==> config.mk <==
export PLATFORM = asap7
export DESIGN_NAME = uart_tx_buf
export DESIGN_NICKNAME = d
export VERILOG_FILES = /design/src/rtl/uart_tx_buf.sv
export SDC_FILE = /design/constraint.sdc
export NUM_CORES = 1
export LEC_CHECK = 0
export ABC_AREA = 1
export BUFFER_PORTS_ARGS = -buffer_cell BUFx2_ASAP7_75t_R
export CELL_PAD_IN_SITES_DETAIL_PLACEMENT = 2
export CELL_PAD_IN_SITES_GLOBAL_PLACEMENT = 2
export CORE_ASPECT_RATIO = 0.75
export CORE_MARGIN = 1.5
export CORE_UTILIZATION = 32
export CORNER = BC
export DETAILED_ROUTE_END_ITERATION = 12
export GPL_TIMING_DRIVEN = 0
export PLACE_DENSITY_LB_ADDON = 0.1
export SYNTH_ARGS = -nofsm -noshare
export SYNTH_HDL_FRONTEND = slang
export SYNTH_SLANG_ARGS = --single-unit
export TNS_END_PERCENT = 5
==> constraint.sdc <==
# times in ps, capacitances in fF
create_clock -name clk -period 285 [get_ports clk]
set_input_delay 42.75 -clock clk [delete_from_list [all_inputs] [get_ports clk]]
set_output_delay 42.75 -clock clk [all_outputs]
set_load 0.5 [all_outputs]
==> src/rtl/uart_tx_buf.sv <==
// Buffered 8N1 UART transmitter: a small byte FIFO in front of a start/data/stop
// serialiser, so upstream can burst bytes while the line drains at baud rate.
module uart_tx_buf #(
   parameter int CLK_FREQ   = 50_000_000,
   parameter int BAUD       = 115200,
   parameter int FIFO_DEPTH = 8
) (
   input  logic       clk,
   input  logic       rst,
   input  logic [7:0] din,
   input  logic       din_vld,
   output logic       rdy,
   output logic       tx,
   output logic       busy,
   output logic       ovf
);

   localparam int BAUD_DIV = CLK_FREQ / BAUD;
   localparam int BW       = (BAUD_DIV > 1) ? $clog2(BAUD_DIV) : 1;
   localparam int PW       = $clog2(FIFO_DEPTH);
   localparam int CW       = PW + 1;
   localparam logic [BW-1:0] BCNT_LAST = BW'(BAUD_DIV - 1);
   localparam logic [CW-1:0] CNT_FULL  = CW'(FIFO_DEPTH);

   typedef enum logic [1:0] {IDLE, START, DATA, STOP} state_t;

   state_t          state_q, state_d;
   logic [BW-1:0]   bcnt_q, bcnt_d;
   logic [2:0]      bidx_q, bidx_d;
   logic [7:0]      sh_q, sh_d;
   logic [PW-1:0]   wr_ptr_q, wr_ptr_d;
   logic [PW-1:0]   rd_ptr_q, rd_ptr_d;
   logic [CW-1:0]   count_q, count_d;
   logic            tx_q, tx_d;
   logic            ovf_q, ovf_d;
   logic [7:0]      mem_q [FIFO_DEPTH];

   logic            wr_en;
   logic            pop;
   logic            fifo_empty;
   logic            bit_end;

   assign rdy        = (count_q < CNT_FULL);
   assign fifo_empty = (count_q == '0);
   assign wr_en      = din_vld && rdy;
   assign bit_end    = (bcnt_q == BCNT_LAST);
   assign tx         = tx_q;
   assign busy       = (state_q != IDLE) || !fifo_empty;
   assign ovf        = ovf_q;

   // State register
   always_ff @(posedge clk) begin
      if (rst) begin
         state_q  <= IDLE;
         bcnt_q   <= '0;
         bidx_q   <= '0;
         sh_q     <= '0;
         wr_ptr_q <= '0;
         rd_ptr_q <= '0;
         count_q  <= '0;
         tx_q     <= 1'b1;
         ovf_q    <= 1'b0;
      end else begin
         state_q  <= state_d;
         bcnt_q   <= bcnt_d;
         bidx_q   <= bidx_d;
         sh_q     <= sh_d;
         wr_ptr_q <= wr_ptr_d;
         rd_ptr_q <= rd_ptr_d;
         count_q  <= count_d;
         tx_q     <= tx_d;
         ovf_q    <= ovf_d;
      end
   end

   // Storage needs no reset; validity is tracked by count_q.
   always_ff @(posedge clk) begin
      if (wr_en) begin
         mem_q[wr_ptr_q] <= din;
      end
   end

   always_comb begin
      wr_ptr_d = wr_ptr_q + PW'(wr_en);
      rd_ptr_d = rd_ptr_q + PW'(pop);
      count_d  = count_q + CW'(wr_en) - CW'(pop);
      ovf_d    = ovf_q | (din_vld & ~rdy);
   end

   // Next-state logic; STOP chains straight into START when more data waits.
   always_comb begin
      state_d = state_q;
      bcnt_d  = bcnt_q;
      bidx_d  = bidx_q;
      sh_d    = sh_q;
      pop     = 1'b0;
      case (state_q)
         IDLE: begin
            if (!fifo_empty) begin
               pop     = 1'b1;
               sh_d    = mem_q[rd_ptr_q];
               bcnt_d  = '0;
               state_d = START;
            end
         end
         START: begin
            if (bit_end) begin
               bcnt_d  = '0;
               bidx_d  = '0;
               state_d = DATA;
            end else begin
               bcnt_d = bcnt_q + BW'(1);
            end
         end
         DATA: begin
            if (bit_end) begin
               bcnt_d = '0;
               sh_d   = {1'b0, sh_q[7:1]};
               if (bidx_q == 3'd7) begin
                  state_d = STOP;
               end else begin
                  bidx_d = bidx_q + 3'd1;
               end
            end else begin
               bcnt_d = bcnt_q + BW'(1);
            end
         end
         STOP: begin
            if (bit_end) begin
               bcnt_d = '0;
               if (!fifo_empty) begin
                  pop     = 1'b1;
                  sh_d    = mem_q[rd_ptr_q];
                  state_d = START;
               end else begin
                  state_d = IDLE;
               end
            end else begin
               bcnt_d = bcnt_q + BW'(1);
            end
         end
         default: state_d = IDLE;
      endcase
   end

   // Line level is computed from the next state so tx_q changes with the state.
   always_comb begin
      tx_d = 1'b1;
      case (state_d)
         START:   tx_d = 1'b0;
         DATA:    tx_d = sh_d[0];
         default: tx_d = 1'b1;
      endcase
   end

endmodule

### Word-level counts from Yosys, hierarchy flattened

Memories as Yosys holds them, arrays and structs flattened. A register that Yosys moved wholly into a read port is not among the register bits.
Index checks and enable logic that the tools add are counted.
Widths: inputs -> output; s select.

| storage, ports and cells | value |
|---|---|
| memories kept | 1 |
| memory bits (writable) | 64 |
| output and inout port bits | 4 |
| register bits | 34 |

Memories:

| name | words | width | rd ports | clocked after memory_dff | wr ports | RTL line | text |
|---|---|---|---|---|---|---|---|
| mem_q | 8 | 8 | 1 | 1 | 1 | 36 | `logic [7:0] mem_q [FIFO_DEPTH];` |

| cells by class | value |
|---|---|
| bitwise logic cells | 3 |
| order comparisons | 1 |
| multiplexer cells | 25 |
| reductions and logical operators | 11 |
| equality and inequality tests | 12 |
| add/sub/neg operators | 6 |

Operator list:

| kind | count |
|---|---|
| $mux 8 | 3 |
| $pmux 8 s3 | 1 |
| $mux 9 | 2 |
| $pmux 9 s2 | 1 |
| $mux 3 | 4 |
| $mux 2 | 5 |
| $ne 2x2->1 const B | 5 |
| $add 9x1->9 const B | 1 |
| $eq 9x9->1 const B | 1 |
| $pmux 2 s4 | 1 |
| $add 3x1->3 | 2 |
| $eq 2x2->1 const B | 3 |
| $pmux 3 s2 | 1 |
| $mux 1 | 5 |
| $add 4x1->4 | 1 |
| $eq 2x1->1 const B | 2 |
| $logic_not 4->1 | 1 |
| $lt 4x4->1 const B | 1 |
| $pmux 1 s2 | 2 |
| $reduce_and 4->1 | 1 |
| $reduce_bool 2->1 | 2 |
| $sub 4x1->4 | 1 |
| $add 3x1->3 const B | 1 |
| $eq 3x3->1 const B | 1 |
| 10 further kinds | 10 |

### Depth between registers and ports, before layout

Gate-level depths: netlist (run 1).

| logic depth | value |
|---|---|
| word-level depth | 6 |
| mapped depth | 12 |
| mapped depth without buffers | 12 |

### Least setup slack after synthesis (run 1)

OpenSTA, ideal clock, no wires.

| timing path | value |
|---|---|
| kind | register -> register |
| from | register bcnt_q[1] |
| to | register count_q[2] |
| setup time | 15.1 ps |
| required time | 269.9 ps |
| stages on the path, launching flop included | 13 |
| path buffers | 0 |
| clock period less this slack | 235.5 ps |
| setup slack | 49.5 ps |
| arrival | 220.4 ps |
| cells stage by stage | DFFHQNx1 INVx3 NOR2x2 NAND2x2 INVx3 AOI21x1 NOR2x2 NAND2x1 AO21x1 FAx1 NAND2x1 AND2x2 OA21x2 |

| between the ends | value |
|---|---|
| longest elaborated chain between the ends | 4 |

Ends and longest elaborated chain:

| what | RTL line | text |
|---|---|---|
| start, declared | 28 | `logic [BW-1:0] bcnt_q, bcnt_d;` |
| start signal, assigned | 65 | `bcnt_q <= bcnt_d;` |
| $eq 9x9->1 | 46 | `assign bit_end = (bcnt_q == BCNT_LAST);` |
| $mux 1 | 129 | `if (bit_end) begin` |
| $pmux 1 s2 | 97 | `case (state_q)` |
| $sub 4x1->4 | 86 | `count_d = count_q + CW'(wr_en) - CW'(pop);` |
| end signal, assigned | 70 | `count_q <= count_d;` |
| end, declared | 33 | `logic [CW-1:0] count_q, count_d;` |

No other way between the ends.
A chain may end at the register's enable or synchronous reset.

### Final worst setup path (run 1)

| timing path | value |
|---|---|
| from | register count_q[0] |
| to | register count_q[2] |

| between the ends | value |
|---|---|
| longest elaborated chain between the ends | 5 |
| elaborated cells on any way between the ends | 8 |
| those cells by class | add/sub: 2; order compare: 1; mux: 3; reduce/logical: 2 |

Ends and longest elaborated chain:

| what | RTL line |
|---|---|
| branches (longest 4 deep; another with $lt 4x4->1) | -- |
| $sub 4x1->4 * | 86 |

Mark *: on every way between the ends.

==> implementation parameters, run 1 <==
Parameter                              Value

Synthesis
  Gate count after technology mapping ... slightly below 600
  Cell type contributing the most total cell area after synthesis ... DFFHQNx1
  Syn nets ... 598
  Ranking of synthesized cells by area ... DFFHQNx1 39%, AO21x1 13%, NOR2x1 11%
  Total standard cell area after synthesis ... approximately 73 um^2
  Synth top area share ... 0.392
  Synth Register Bits ... 98
  Syn Area/Cell ... 0.124 um^2
  Cell variety after synth ... 26
  Sequential fraction of the synthesis area ... 0.392
  Synth warn ... 1

Finish
  Number of inserted diodes ... 0
  Most common cell after layout, fill and taps aside ... AO21x1
  Area Growth Syn to Fin ... 7.92%
  Total area of multi-input combinational cells ... 39.3 um^2
  Cell area after layout ... between 70 and 80 um^2
  Register area ... between 20 and 30 um^2
  Layout net count ... 622
  Commonest cells after routing, fill and taps aside ... 106 x AO21x1, 98 x DFFHQNx1, 92 x NOR2x1
  Ratio of cells with drive above 1 in the final layout ... 0.236
  Filler instances ... 1292

Routing
  Final antenna-violating net count ... 0
  Wire length per cell after detailed routing ... 2.32 um
  Remaining routing DRC violations ... 0
  Mean number of vias per cell ... 6.84
  Drt total wl ... 1650 um
  Via count of the routed design ... 4851
  Length of the first detailed-routing pass in iterations ... 3
  DRT iter0 DRCs ... 64

Timing
  Number of failing hold endpoints at the final stage ... 0
  Total count of max-transition violations in the final report ... 0
  Worst max-slew margin expressed relative to the limit ... 0.829
  Least-Margin Pin Slew ... 54.7 ps
  Final setup skew ... 3.82 ps
  Fin crit period ... ~260 ps
  Setup TNS after final layout ... 0 ps
  Setup repair after global routing missed its margin ... no
  Worst setup slack after layout ... 29.0 ps
  Setup-failing EPs final ... 0
  Maximum clock rate ... 3910 MHz
  Final worst-path cycle share ... 0.898
  Worst Hold Slack ... about 11 ps

Global route
  First-pass GRT wire length ... 2600 um
  Most heavily used metal layer in global routing ... M2
  M4 track demand over resource in global routing ... 0.0172
  Global-route M2 utilization ... 0.170
  Global routing M3 resource utilization ... 0.112
  Residual overflow from global routing ... 0
  Largest net degree at the start of global routing ... 16
  Global Route Usage Sum ... 0.0635
  Number of global-route vias before repair ... just under 5000

Power and ir drop
  Reported leakage power ... 48.7 nW
  Combinational fraction of design power ... 0.482
  Cell Pwr Density ... around 31000 mW/mm^2
  Switching power of the nets ... 0.000937 W
  Worst vdd ir ... 5.83 mV
  Internal power contribution ... 0.00152 W
  Fraction of power spent switching nets ... 0.382
  Clock group share of total power ... 0.147
  Share of total power in sequential cells ... 0.371

Clock tree
  Clock Latency Late Sink ... 51 ps
  Deepest level of the CTS H-tree ... 3
  Number of clock buffers inserted by TritonCTS ... 9
  Clock-pin slew reported for the worst setup and hold paths after clock tree synthesis ... ~23 ps
  Clock net sink count ... 98
  Number of hold-repair buffers added at the cts stage ... 0
  Max clock buf depth ... 2
  Cell chosen for the clock root ... BUFx4
  PostCTS Resize Cnt ... 0
  Buffer count from post-CTS setup fixing ... 0
  TritonCTS clock tree ... done

Worst setup path
  Type of element launching the critical path ... register
  Data arrival time at the worst-slack endpoint ... 300 ps
  Endpoint of the lowest-slack register-to-register path ... count_q[2]$_SDFF_PP0_
  Reg-to-reg setup timing slack ... 29 ps
  Required time of the critical path ... 329 ps
  Worst reg2reg startpoint ... count_q[0]$_SDFF_PP0_
  Category of the worst setup path capture point ... register
  Start point of the critical path ... count_q[0]$_SDFF_PP0_
  Endpoint of the worst setup timing path ... count_q[2]$_SDFF_PP0_
  R2R depth ... 11
  Type of the worst setup path ... register to register
  Maximum fanout along the worst path ... 5

Placed design
  Input/output buffers ... 13
  Place WS ... between 20 and 30 ps
  Placed Instance Area ... 76.6 um^2
  Gp weighted congestion ... 0.547
  HPWL Detailed ... 1260 um

Floorplan
  Placeable core region ... 221 um^2
  Number of rows in the core area ... 47
  Width of the die ... 20.4 um
  Overall die area ... 328 um^2
  Number of placed I/O pins ... 15
  Die height ... 16.1 um
  Initial core utilization ... 0.330

Run status
  Outcome ... complete, no violations

Min path
  Type of the tightest min-delay check ... input port to register

Run
  # Max-Cap Violations ... 0
state kept, by name, summed over array words and instances, names as in the netlist, 2 cells and up:
name and flops:
sh_q 8, rd_ptr_q 3, state_q 2, wr_ptr_q 3
bcnt_q 9, mem_q 64, bidx_q 3, count_q 4
area by class of cell:
cell class / instances / share of cell area
plain buffers: 31 / 0.0334
clock buffers: 14 / 0.0246
clock inverters: 2 / 0.00185
inverters: 51 / 0.0302
multi-input cells: 406 / 0.500
flip-flops and latches: 98 / 0.363
well taps: 94 / 0.0348
repair buffers: 13 / 0.0120
cells by family after synthesis:
family	count (synthesis)	synth area share
xor gates and xnor gates	2	0.00460
AOI/OAI and AO/OA	202	0.273
buffers and inverters	82	0.0686
adders and majority gates	1	0.00280
and+or+nand+nor	201	0.259
DFF	98	0.392
worst max-delay path, cell delays in order, from the launching register on:
cell and delay [ps]:
DFFHQNx1 52, NAND2x1 13, NOR2x1 23, INVx2 19, NAND2x2 21, NOR2x2 18, NAND2x1 16, AO21x1 19
FAx1 19, NAND2x1 14, AND2x2 15, OA21x2 15
metal layers:
| metal | vias to the layer above | routed length, um |
|---|---|---|
| M3 | 118 | 713 |
| M7 | - | 0 |
| M4 | 17 | 61 |
| M2 | 2760 | 854 |
| M6 | 0 | 0 |
| M5 | 0 | 19 |
| M1 | 1956 | - |
metrics by stage:
stage	utilization	cells	total power (W)
floorplan	-	586	0.00198
global placement	0.347	693	0.00211
detailed placement	0.347	693	0.00213
CTS	0.357	709	0.00248
global route	0.357	709	0.00255
finish	0.357	709	0.00246
power by group through the flow:
stage          clock [W]  sequential, W  combinational (W)
2_1_floorplan          0       0.000922            0.00105
3_5_place_dp           0       0.000936            0.00119
5_1_grt         0.000381       0.000923            0.00125
4_1_cts         0.000367       0.000914            0.00120
6_report        0.000360       0.000912            0.00118
3_3_place_gp           0       0.000933            0.00118
synth_stat cells:
library cell	number
DFFHQNx1	98
OR2x2	7
AO21x1	106
INVx1	44
FAx1	1
OAI21x1	24
NOR2x1	92
OA211x2	3
AOI211x1	1
XOR2x1	1
NAND2x1	50
NAND2x2	6
NOR2x2	6
BUFx3	12
INVx3	3
XNOR2x2	1
BUFx6f	2
INVx2	4
BUFx2	16
AND2x4	1
NAND3x1	7
AND3x1	19
AND2x2	13
OA21x2	41
BUFx4f	1
AOI21x1	27
how the worst min path moves through the flow:
stage / startpoint / to / cells after the start
6_report: rst / bcnt_q[8]$_SDFFE_PP0P_ / 2
5_1_grt: rst / bcnt_q[8]$_SDFFE_PP0P_ / 2
4_1_cts: rst / bcnt_q[8]$_SDFFE_PP0P_ / 2
3_5_place_dp: sh_q[7]$_SDFFE_PP0P_ / sh_q[7]$_SDFFE_PP0P_ / 1
3_3_place_gp: sh_q[7]$_SDFFE_PP0P_ / sh_q[7]$_SDFFE_PP0P_ / 1
2_1_floorplan: sh_q[7]$_SDFFE_PP0P_ / sh_q[7]$_SDFFE_PP0P_ / 1
No activity file was read; power rests on OpenSTA's default activity.
==> run 2, diff against run 1 <==
--- a/config.mk
+++ b/config.mk
@@ -15,7 +15,7 @@
 export CORNER = BC
 export DETAILED_ROUTE_END_ITERATION = 12
 export GPL_TIMING_DRIVEN = 0
-export PLACE_DENSITY_LB_ADDON = 0.1
+export PLACE_DENSITY = 0.65
 export SYNTH_ARGS = -nofsm -noshare
 export SYNTH_HDL_FRONTEND = slang
 export SYNTH_SLANG_ARGS = --single-unit
==> implementation parameters, run 2 (synthesis gave the netlist of run 1 again) <==
Parameter                              Value

Clock tree
  Clock-pin slew reported for the worst setup and hold paths after clock tree synthesis ... between 20 and 25 ps
  Number of hold-repair buffers added at the cts stage ... 0
  Cell chosen for the clock root ... BUFx4
  Number of clock buffers inserted by TritonCTS ... 9
  TritonCTS clock tree ... done
  Clock net sink count ... 98
  Max clock buf depth ... 2
  PostCTS Resize Cnt ... 0
  Deepest level of the CTS H-tree ... 3
  Clock Latency Late Sink ... roughly 51 ps
  Buffer count from post-CTS setup fixing ... 0

Floorplan
  Initial core utilization ... 0.330
  Number of placed I/O pins ... 15
  Overall die area ... 328 um^2
  Number of rows in the core area ... 47
  Width of the die ... 20.4 um
  Placeable core region ... approximately 220 um^2
  Die height ... between 15 and 20 um

Finish
  Filler instances ... around 1300
  Cell area after layout ... 78.3 um^2
  Area Growth Syn to Fin ... 7.46%
  Most common cell after layout, fill and taps aside ... AO21x1
  Register area ... 28.6 um^2
  Total area of multi-input combinational cells ... 39.3 um^2
  Largest registers in the final layout ... mem_q x64, bcnt_q x9, sh_q x8
  Flip-flop count of the largest register, all copies and words added ... 64
  Number of inserted diodes ... 0
  Largest register by flop count ... mem_q
  Ratio of cells with drive above 1 in the final layout ... 0.235
  Layout net count ... about 620
  Commonest cells after routing, fill and taps aside ... 106 x AO21x1, 98 x DFFHQNx1, 92 x NOR2x1

Power and ir drop
  Reported leakage power ... about 48 nW
  Combinational fraction of design power ... 0.491
  Cell Pwr Density ... ~30000 mW/mm^2
  Internal power contribution ... 0.00148 W
  Share of total power in sequential cells ... 0.376
  Fraction of power spent switching nets ... 0.388
  Worst vdd ir ... 4.97 mV
  Switching power of the nets ... 0.000938 W
  Clock group share of total power ... 0.133

Worst setup path
  Buffering stage count on the worst path with inverters included ... 1
  R2R depth ... 11
  Worst reg2reg startpoint ... count_q[3]$_SDFF_PP0_
  Crit path cell chain ... NAND2x1 -> NOR2x1 -> INVx2 -> NAND2x2 -> NOR2x2 -> NAND2x1 -> AO21x1 -> FAx1 -> NAND2x1 -> AND2x2 -> OA21x2
  Max incr delay on CP ... 53 ps
  Category of the worst setup path capture point ... register
  Crit-path slowest cell ... DFFHQNx1
  Type of the worst setup path ... register to register
  Cell family contributing the most delay on the critical path ... simple AND/OR/NAND/NOR gates
  Type of element launching the critical path ... register
  Start point of the critical path ... count_q[3]$_SDFF_PP0_
  Data arrival time at the worst-slack endpoint ... 298 ps
  Cell occurring most often along the worst timing path ... NAND2x1
  Reg-to-reg setup timing slack ... 33 ps
  Maximum fanout along the worst path ... 6
  Count of cell instances traversed by the critical path ... 11
  Endpoint of the lowest-slack register-to-register path ... count_q[2]$_SDFF_PP0_
  Required time of the critical path ... 331 ps
  Endpoint of the worst setup timing path ... count_q[2]$_SDFF_PP0_

Global route
  Residual overflow from global routing ... 0
  First-pass GRT wire length ... 2610 um
  Global Route Usage Sum ... 0.0635
  Largest net degree at the start of global routing ... 16
  Number of global-route vias before repair ... 4907

Timing
  Final setup skew ... 3.73 ps
  Setup repair after global routing missed its margin ... no
  Fin crit period ... roughly 250 ps
  Least-Margin Pin Slew ... 57.2 ps
  Maximum clock rate ... roughly 4000 MHz
  Setup TNS after final layout ... 0 ps
  Worst max-slew margin expressed relative to the limit ... 0.821
  Final worst-path cycle share ... 0.884
  Setup-failing EPs final ... 0
  Number of failing hold endpoints at the final stage ... 0
  Total count of max-transition violations in the final report ... 0

Routing
  Drt total wl ... 1650 um
  Remaining routing DRC violations ... 0
  Mean number of vias per cell ... 6.90
  Routed length on M2 ... 838 um
  M4 Wirelength ... 57 um
  Length of the first detailed-routing pass in iterations ... 3
  DRT iter0 DRCs ... 66
  Final antenna-violating net count ... 0
  Via count of the routed design ... between 4000 and 5000
  Wire length per cell after detailed routing ... 2.34 um
  Detailed-routed wire length on M3 ... 730 um

Run status
  Outcome ... complete, no violations

Placed design
  Gp weighted congestion ... approximately 0.56
  HPWL Detailed ... 1260 um
  Placed Instance Area ... 76.6 um^2
  Input/output buffers ... 13

Run
  # Max-Cap Violations ... 0

Min path
  Type of the tightest min-delay check ... input port to register
run 2: final cells by class:
class,count,share of cell area
Multi-Input combinational cell,406,0.502
Tap cell,94,0.0350
Buffer,31,0.0335
Timing Repair Buffer,13,0.0121
Inverter,51,0.0303
Clock inverter,3,0.00316
Clock buffer,12,0.0192
Sequential cell,98,0.365
run 2: worst min path at each step:
stage	from	endpoint	slack [ps]	cells after the start
finish	din[4]	mem_q[5][4]$_DFFE_PP_	12	2
global route	din[4]	mem_q[5][4]$_DFFE_PP_	9	2
CTS	din[4]	mem_q[5][4]$_DFFE_PP_	10	2
detailed placement	sh_q[7]$_SDFFE_PP0P_	sh_q[7]$_SDFFE_PP0P_	38	1
global placement	sh_q[7]$_SDFFE_PP0P_	sh_q[7]$_SDFFE_PP0P_	37	1
floorplan	sh_q[7]$_SDFFE_PP0P_	sh_q[7]$_SDFFE_PP0P_	35	1
run 2: worst reg2reg max path: stages, from the launching register on:
cell and delay [ps]:
DFFHQNx1 53, NAND2x1 13, NOR2x1 22, INVx2 19
NAND2x2 21, NOR2x2 19, NAND2x1 17, AO21x1 18
FAx1 19, NAND2x1 14, AND2x2 15, OA21x2 16
run 2: metrics by stage:
stage	std cells	worst slack, ps	utilization	hold WS (ps)	power, W
2_1_floorplan	586	49.5	-	34.8	0.00198
3_3_place_gp	693	31.6	0.347	36.9	0.00211
3_5_place_dp	693	27.1	0.347	37.5	0.00213
4_1_cts	708	31.0	0.355	10.5	0.00244
5_1_grt	708	23.2	0.355	9.01	0.00252
6_report	708	33.1	0.355	12.4	0.00242
run 2: power groups by stage:
stage,Combinational [W],Sequential [W],Clock (W)
floorplan,0.00105,0.000922,0
global placement,0.00118,0.000933,0
detailed placement,0.00120,0.000934,0
CTS,0.00120,0.000912,0.000328
global route,0.00125,0.000921,0.000345
finish,0.00119,0.000910,0.000321
run 2: per-layer routing:
metal / vias up / global-route usage / part of all wire
M2: 2803 / 0.165 / 0.51
M5: 0 / 0.0143 / 0.017
M7: - / 0 / 0
M1: 1955 / - / -
M4: 20 / 0.0162 / 0.034
M3: 107 / 0.115 / 0.44
M6: 0 / 0 / 0
